`src/rtl/program_counter_if.sv`:
```
// Request/status bundle between an instruction-fetch controller (master) and
// the program counter with its return stack (slave).
interface program_counter_if #(
    parameter int unsigned WIDTH = 16,
    parameter int unsigned DEPTH = 4
);
    localparam int unsigned LW = $clog2(DEPTH + 1);

    logic             en;
    logic             jmp;
    logic             brn;
    logic             call;
    logic             ret;
    logic [WIDTH-1:0] target;
    logic [WIDTH-1:0] offset;
    logic [WIDTH-1:0] add;
    logic [LW-1:0]    level;
    logic             full;
    logic             empty;
    logic             err_ovf;
    logic             err_udf;

    modport master (
        output en, jmp, brn, call, ret, target, offset,
        input  add, level, full, empty, err_ovf, err_udf
    );

    modport slave (
        input  en, jmp, brn, call, ret, target, offset,
        output add, level, full, empty, err_ovf, err_udf
    );
endinterface

```
`src/rtl/program_counter.sv`:
```
// Program counter with jump, relative branch and a bounded call/return stack.
// Overflowing calls and underflowing returns fall through to PC + STEP and raise sticky flags.
module program_counter #(
    parameter int unsigned WIDTH     = 16,
    parameter int unsigned RESET_VEC = 0,
    parameter int unsigned STEP      = 1,
    parameter int unsigned DEPTH     = 4
) (
    input logic               clk,
    input logic               reset,
    program_counter_if.slave  bus
);
    localparam int unsigned LW = $clog2(DEPTH + 1);
    localparam int unsigned IW = (DEPTH > 1) ? $clog2(DEPTH) : 1;

    logic [WIDTH-1:0] add_q, add_d;
    logic [LW-1:0]    level_q, level_d;
    logic             ovf_q, ovf_d;
    logic             udf_q, udf_d;
    logic [WIDTH-1:0] stack_q [DEPTH];
    logic             push;
    logic             full;
    logic             empty;
    logic [WIDTH-1:0] add_inc;
    logic [IW-1:0]    push_idx;
    logic [IW-1:0]    pop_idx;

    assign full     = (level_q == LW'(DEPTH));
    assign empty    = (level_q == '0);
    assign add_inc  = add_q + WIDTH'(STEP);
    assign push_idx = IW'(level_q);
    assign pop_idx  = IW'(level_q - LW'(1));

    // Fixed priority: jmp > call > ret > brn > sequential increment.
    always_comb begin
        add_d   = add_inc;
        level_d = level_q;
        ovf_d   = ovf_q;
        udf_d   = udf_q;
        push    = 1'b0;
        if (bus.jmp) begin
            add_d = bus.target;
        end else if (bus.call) begin
            if (!full) begin
                push    = 1'b1;
                level_d = level_q + LW'(1);
                add_d   = bus.target;
            end else begin
                ovf_d = 1'b1;
            end
        end else if (bus.ret) begin
            if (!empty) begin
                add_d   = stack_q[pop_idx];
                level_d = level_q - LW'(1);
            end else begin
                udf_d = 1'b1;
            end
        end else if (bus.brn) begin
            add_d = add_q + bus.offset;
        end
    end

    always_ff @(posedge clk) begin
        if (reset) begin
            add_q   <= WIDTH'(RESET_VEC);
            level_q <= '0;
            ovf_q   <= 1'b0;
            udf_q   <= 1'b0;
        end else if (bus.en) begin
            add_q   <= add_d;
            level_q <= level_d;
            ovf_q   <= ovf_d;
            udf_q   <= udf_d;
        end
    end

    // Entries above level are dead, so the stack storage needs no reset.
    always_ff @(posedge clk) begin
        if (!reset && bus.en && push) begin
            stack_q[push_idx] <= add_inc;
        end
    end

    assign bus.add     = add_q;
    assign bus.level   = level_q;
    assign bus.full    = full;
    assign bus.empty   = empty;
    assign bus.err_ovf = ovf_q;
    assign bus.err_udf = udf_q;
endmodule
```
`src/flat_wrapper.sv`:
```
// flat-port wrapper written by rule: the top's interface ports become plain ports
module program_counter_flat 
#(
    parameter int unsigned WIDTH     = 16,
    parameter int unsigned RESET_VEC = 0,
    parameter int unsigned STEP      = 1,
    parameter int unsigned DEPTH     = 4
)
  (clk, reset, bus_en, bus_jmp, bus_brn, bus_call, bus_ret, bus_target, bus_offset, bus_add, bus_level, bus_full, bus_empty, bus_err_ovf, bus_err_udf);
  program_counter_if #(.WIDTH(WIDTH), .DEPTH(DEPTH)) bus_i ();
  input logic clk;
  input logic reset;
  input wire logic [$bits(bus_i.en)-1:0] bus_en;
  input wire logic [$bits(bus_i.jmp)-1:0] bus_jmp;
  input wire logic [$bits(bus_i.brn)-1:0] bus_brn;
  input wire logic [$bits(bus_i.call)-1:0] bus_call;
  input wire logic [$bits(bus_i.ret)-1:0] bus_ret;
  input wire logic [$bits(bus_i.target)-1:0] bus_target;
  input wire logic [$bits(bus_i.offset)-1:0] bus_offset;
  output wire logic [$bits(bus_i.add)-1:0] bus_add;
  output wire logic [$bits(bus_i.level)-1:0] bus_level;
  output wire logic [$bits(bus_i.full)-1:0] bus_full;
  output wire logic [$bits(bus_i.empty)-1:0] bus_empty;
  output wire logic [$bits(bus_i.err_ovf)-1:0] bus_err_ovf;
  output wire logic [$bits(bus_i.err_udf)-1:0] bus_err_udf;
  assign bus_i.en = bus_en;
  assign bus_i.jmp = bus_jmp;
  assign bus_i.brn = bus_brn;
  assign bus_i.call = bus_call;
  assign bus_i.ret = bus_ret;
  assign bus_i.target = bus_target;
  assign bus_i.offset = bus_offset;
  assign bus_add = bus_i.add;
  assign bus_level = bus_i.level;
  assign bus_full = bus_i.full;
  assign bus_empty = bus_i.empty;
  assign bus_err_ovf = bus_i.err_ovf;
  assign bus_err_udf = bus_i.err_udf;
  program_counter #(.WIDTH(WIDTH), .RESET_VEC(RESET_VEC), .STEP(STEP), .DEPTH(DEPTH)) u_core (.clk(clk), .reset(reset), .bus(bus_i));
endmodule
```
`config.mk`:
```
export PLATFORM = asap7
export DESIGN_NAME = program_counter_flat
export DESIGN_NICKNAME = d
export VERILOG_FILES = /design/src/rtl/program_counter_if.sv /design/src/rtl/program_counter.sv /design/src/flat_wrapper.sv
export SDC_FILE = /design/constraint.sdc
export NUM_CORES = 1
export LEC_CHECK = 0
export CORE_MARGIN = 2
export CORE_UTILIZATION = 39
export CORNER = WC
export CTS_CLUSTER_SIZE = 24
export DETAILED_ROUTE_END_ITERATION = 12
export DONT_BUFFER_PORTS = 1
export PLACE_DENSITY = 0.55
export SLEW_MARGIN = 5
export SYNTH_ARGS = -nofsm -noshare
export SYNTH_HDL_FRONTEND = slang
export SYNTH_SLANG_ARGS = --single-unit
export TNS_END_PERCENT = 100
```
`constraint.sdc`:
```
# times in ps, capacitances in fF
create_clock -name clk -period 680 [get_ports clk]
set_input_delay 34 -clock clk [delete_from_list [all_inputs] [get_ports clk]]
set_output_delay 34 -clock clk [all_outputs]
set_load 1 [all_outputs]
```
* Word-level counts from Yosys, hierarchy flattened
Memory sizes are Yosys's and may differ from the RTL's.
Index checks and enable logic that the tools add are counted.
** Word-level totals
- Memory bits (writable) :: 64
- Bits of input ports :: 39
- Memories kept :: 1
- Register bits after elaboration :: 21
** Cells by class
- Reduce and logical (&&, ||, !) cells :: 8
- Multiplexer cells :: 15
- Equal/unequal tests :: 3
- Bitwise operators :: 2
- Add/sub/neg operators :: 4
** Memories
- u_core.stack_q :: depth 4, bits a word 16, read ports 1, clocked after memory_dff 0, wr ports 1, RTL line program_counter.sv:20 : logic [WIDTH-1:0] stack_q [DEPTH];
** Operators with widths (number)
- two-way mux 16 bit :: 6
- adder 16 x 1 -> 16 bit (second input constant) :: 1
- adder 16 bit :: 1
- two-way mux 3 bit :: 4
- AND reduction 5 bit :: 2
- two-way mux 1 bit :: 5
- inequality test 2 bit (second input constant) :: 2
- AND reduction 4 bit :: 1
- adder 3 x 1 -> 3 bit (second input constant) :: 1
- == test 3 bit (second input constant) :: 1
- zero test 3 bit :: 1
- subtractor 3 x 1 -> 3 bit (second input constant) :: 1
- logical AND 1 bit :: 2
- NOT 1 bit :: 2
- nonzero test 2 bit :: 1
- zero test 1 bit :: 1

* Depth between registers and ports, before layout
- Depth after elaboration :: 7
- Gate-level depth with buffers :: 13

* Worst setup path after synthesis
No wires, ideal clock.
- Path kind :: reg-to-reg
- Start :: register u_core.add_q[0] (netlist: u_core.bus.add[0])
- End :: register u_core.add_q[8] (netlist: u_core.bus.add[8])
- Required time :: 652.4 ps
- Library setup time :: 27.6 ps
- Cell stages (with the launch flop) :: 14
- Buffers on the path :: 2
- Path slack :: 49.5 ps
- Data arrival time :: 602.9 ps
- Path through :: DFFHQNx1 BUFx3 INVx1 AND2x2 FAx1 INVx1 MAJx2 OA211x2 OA211x2 OR3x1 XOR2x2 AO221x1 AO32x1 BUFx2
** Between the ends
- Cells in the longest elaborated chain, start to end :: 5
** Ends and longest elaborated chain
- start: declaration :: RTL line program_counter.sv:16 : logic [WIDTH-1:0] add_q, add_d;
- start signal: assignment :: RTL line program_counter.sv:65 : add_q <= WIDTH'(RESET_VEC);
- adder 16 x 1 -> 16 bit / adder 16 bit (equally long branches) :: RTL line program_counter.sv:30, program_counter.sv:59
- two-way mux 16 bit, on equally long branches :: RTL line program_counter.sv:58, program_counter.sv:52
- two-way mux 16 bit :: RTL line program_counter.sv:51 : end else if (bus.ret) begin
- two-way mux 16 bit * :: RTL line program_counter.sv:43 : end else if (bus.call) begin
- two-way mux 16 bit * :: RTL line program_counter.sv:41 : if (bus.jmp) begin
Mark *: on every way between the ends. The rest lies on a longest branch, timed or not.
A chain may end at the register's enable or synchronous reset.

* Worst setup path after layout
- Start :: register u_core.add_q[1] (netlist: u_core.bus.add[1])
- End :: register u_core.add_q[8] (netlist: u_core.bus.add[8])
The elaborated chain is that of the path after synthesis.

==> qor.yml <==
outcome: "complete, no violations"
p_leak_nw: 1059
synth_cells: 630
yosysWarnings: 1
reg2reg_slack_ps: 50
htree_levels: 3
final_nets: 696
fin_cells: 763
start_util_pct: 40.31
r2r_cells: 11
routedWlPerCell_um: 2.578
coreArea_um2: 194.1
internal_power_mw: 0.2317
post_cts_resized: 0
finalWeightedCongestion: 0.5885
cts_hold_buf: 40
crit_path_start: "u_core.bus.add[1]"
rows: 51
boundaryPins: 62
cp_max_fo: 6
period_minus_slack_ps: 630.0
p_sw_mw: 0.09448
netlist_area_um2: 78.24
die_w_um: 18.16
dp_hpwl_mm: 1.455
cts_buffers: 9
cts.sinks: 85
yosysTopAreaCellShare_pct: 31.68
drc: 0
area_growth_pct: 8.331
drive_above_1_share_pct: 37.67
ys_ff_latch: 85
finalCritPeriodShare_pct: 92.65
routed_wl_mm: 1.967
r2r_start: "u_core.bus.add[1]"
path_clk_slew_ps: 44
ant_nets: 0
worstPathRequired_ps: 758
r2r_end: "u_core.bus.add[8]"
grt_pass1_wl_mm: 2.978
yosys.area.top_type: "DFFHQNx1"
worst_slew_pin_slew_ps: 190.8
hold_path_end: "u_core.bus.add[13]"
track_usage_pct: 7.215
fin_skew_ps: 7.029
max_freq_mhz: 1587
swShare_pct: 28.88
cap_violations: 0
numPortBuffers: 0
p_seq_share_pct: 46.8
worstHoldPathType: "in -> reg"
grt_overflow_total: 0
synth.most_common_cell: "AO21x1"
dp_cells: 704
path_buf_inv: 3
min_from: "bus_target[13]"
dr.pass1.iters: 4
cts_setup_buffers: 0
cts.path.max_buffers: 2
hold_viol: 0
synth_ff_type: "DFFHQNx1"
critical_path_class: "reg -> reg"
async_reset_ff_share_pct: 0
ir_worst_vdd_mv: 1.102
die_h_um: 18.16
finalMaxSlewViolations: 0
cpPeakStageDelay_ps: 102
clk_latency_ps: 96
cp.arrival_ps: 708
finalSetupViolations: 0
holdPathStages: 3
crit_chain: "INVx1 > FAx1 > INVx1 > MAJx2 > OA211x2 > OA211x2 > OR3x1 > XOR2x2 > AO221x1 > AO32x1 > BUFx2"
grt_pass1_vias: 5363
pwr-share-comb_pct: 26.4
slew_headroom_pct: 40.36
synth_cell_type_count: 33
power_frac_clock_pct: 26.8
ys_seq_area_share_pct: 31.68
syn-num-nets: 670
worst_path_max_delay_cell: "DFFHQNx1"
cts_tree: "done"
vias: 5837
root_buffer: "BUFx4"
synth_area_leaders: "DFFHQNx1, AO21x1, NOR2x1, XNOR2x2, AND2x2"
rsz0062_at_grt: "false"
power_density_nw_per_um2: 3861
dieArea_um2: 329.9
crit_path_start_kind: "flop"
vias_per_cell: 7.650
finalSetupTns_ps: 0
ys_top_cells_by_count: "AO21x1, DFFHQNx1, NOR2x1"
antennaDiodeCount: 0
worstSetupEndpointType: "flop"
syn_area_per_cell_um2: 0.1242
drtIter0Drc: 130
grt_max_degree: 37
crit_family: "compound AO/OA/AOI/OAI gates"
num-fill-cells: 975
==> cells by family (layout without fill, tap and decap cells) <==
| logic type | Yosys count | count (layout) | synth area share (%) |
|---|---|---|---|
| adder cells (fa/ha/maj) | 10 | 10 | 1.770 |
| AO/OA/AOI/OAI | 205 | 205 | 28.96 |
| XOR/XNOR | 38 | 38 | 7.790 |
| buffers and inverters | 88 | 119 | 6.467 |
| AND/OR/NAND/NOR | 204 | 204 | 23.33 |
| flip-flops | 85 | 85 | 31.68 |
==> worst min-delay path: stages <==
cell     delay [ps]
BUFx2            23
AO22x1           29
AO222x2          45
==> worst max path at each step <==
stage / end / depth (start not counted) / slack [ps]
6_report: u_core.bus.add[8] / 11 / 50
3_5_place_dp: u_core.bus.add[10] / 10 / 81
3_3_place_gp: u_core.bus.add[10] / 10 / 85
4_1_cts: u_core.bus.add[8] / 11 / 49
2_1_floorplan: u_core.bus.add[8] / 13 / 50
5_1_grt: u_core.bus.add[8] / 11 / 31
==> state kept, by name (all words and copies together), names as in the netlist <==
register and flops:
u_core.bus.add 16, u_core.bus.err_ovf 1, u_core.bus.err_udf 1, u_core.bus.level 3, u_core.stack_q 64
==> power groups by stage <==
stage | logic [mW] | clock network [mW] | registers (mW)
2_1_floorplan | 0.0754 | 0 | 0.156
3_3_place_gp | 0.0814 | 0 | 0.158
3_5_place_dp | 0.0818 | 0 | 0.158
4_1_cts | 0.0861 | 0.0884 | 0.153
5_1_grt | 0.0906 | 0.0919 | 0.154
6_report | 0.0865 | 0.0875 | 0.153
==> layout make-up <==
| cell class | instances | area, um^2 | share of cell area (%) |
|---|---|---|---|
| Clock inverter | 4 | 0.4082 | 0.4817 |
| Clock buffer | 12 | 1.764 | 2.082 |
| Multi-Input combinational cell | 457 | 48.39 | 57.10 |
| Timing Repair Buffer | 56 | 4.345 | 5.126 |
| Inverter | 47 | 2.070 | 2.443 |
| Tap cell | 102 | 2.974 | 3.509 |
| Sequential cell | 85 | 24.80 | 29.26 |
==> per-stage QoR <==
step	utilization (%)	cell area, um^2	setup slack (ps)	hold slack, ps	total power, mW
after floorplan	-	78.24	49.52	25.32	0.2316
after global placement	40.94	79.45	85.11	25.86	0.2394
after detailed placement	40.94	79.45	80.68	26.75	0.2400
after CTS	43.56	84.53	49.11	0.7372	0.3277
after global routing	43.67	84.75	31.37	3.361	0.3367
final	43.67	84.75	49.98	8.809	0.3272
==> routing by layer <==
layer	vias up	wire [um]	global-route usage, %
M2	3219	804	16.70
M7	-	0	0
M6	0	0	0
M1	2250	-	-
M3	323	896	13.84
M4	45	199	2.443
M5	0	66	2.144
==> cell usage in the layout (no fill, tap or decap), types with 2 or more instances in the layout <==
master,instances
OR5x1,3
NOR3x1,2
AO222x2,11
BUFx2,50
AOI22x1,3
BUFx10,2
NAND2x1,31
OR3x1,16
MAJx2,9
AND4x1,4
OA21x2,16
DFFHQNx1,84
AO22x1,12
INVx6,2
AO221x1,10
XNOR2x2,29
AOI211x1,2
AO21x1,90
NOR2x1,58
OAI21x1,17
BUFx4,9
OA211x2,27
AOI21x1,4
AND2x2,50
BUFx3,3
OR4x1,8
AO32x1,8
INVx1,46
AND3x1,11
OR2x2,21
BUFx6f,3
XOR2x2,9
OA22x2,2
(Power assumes the default switching activity.)
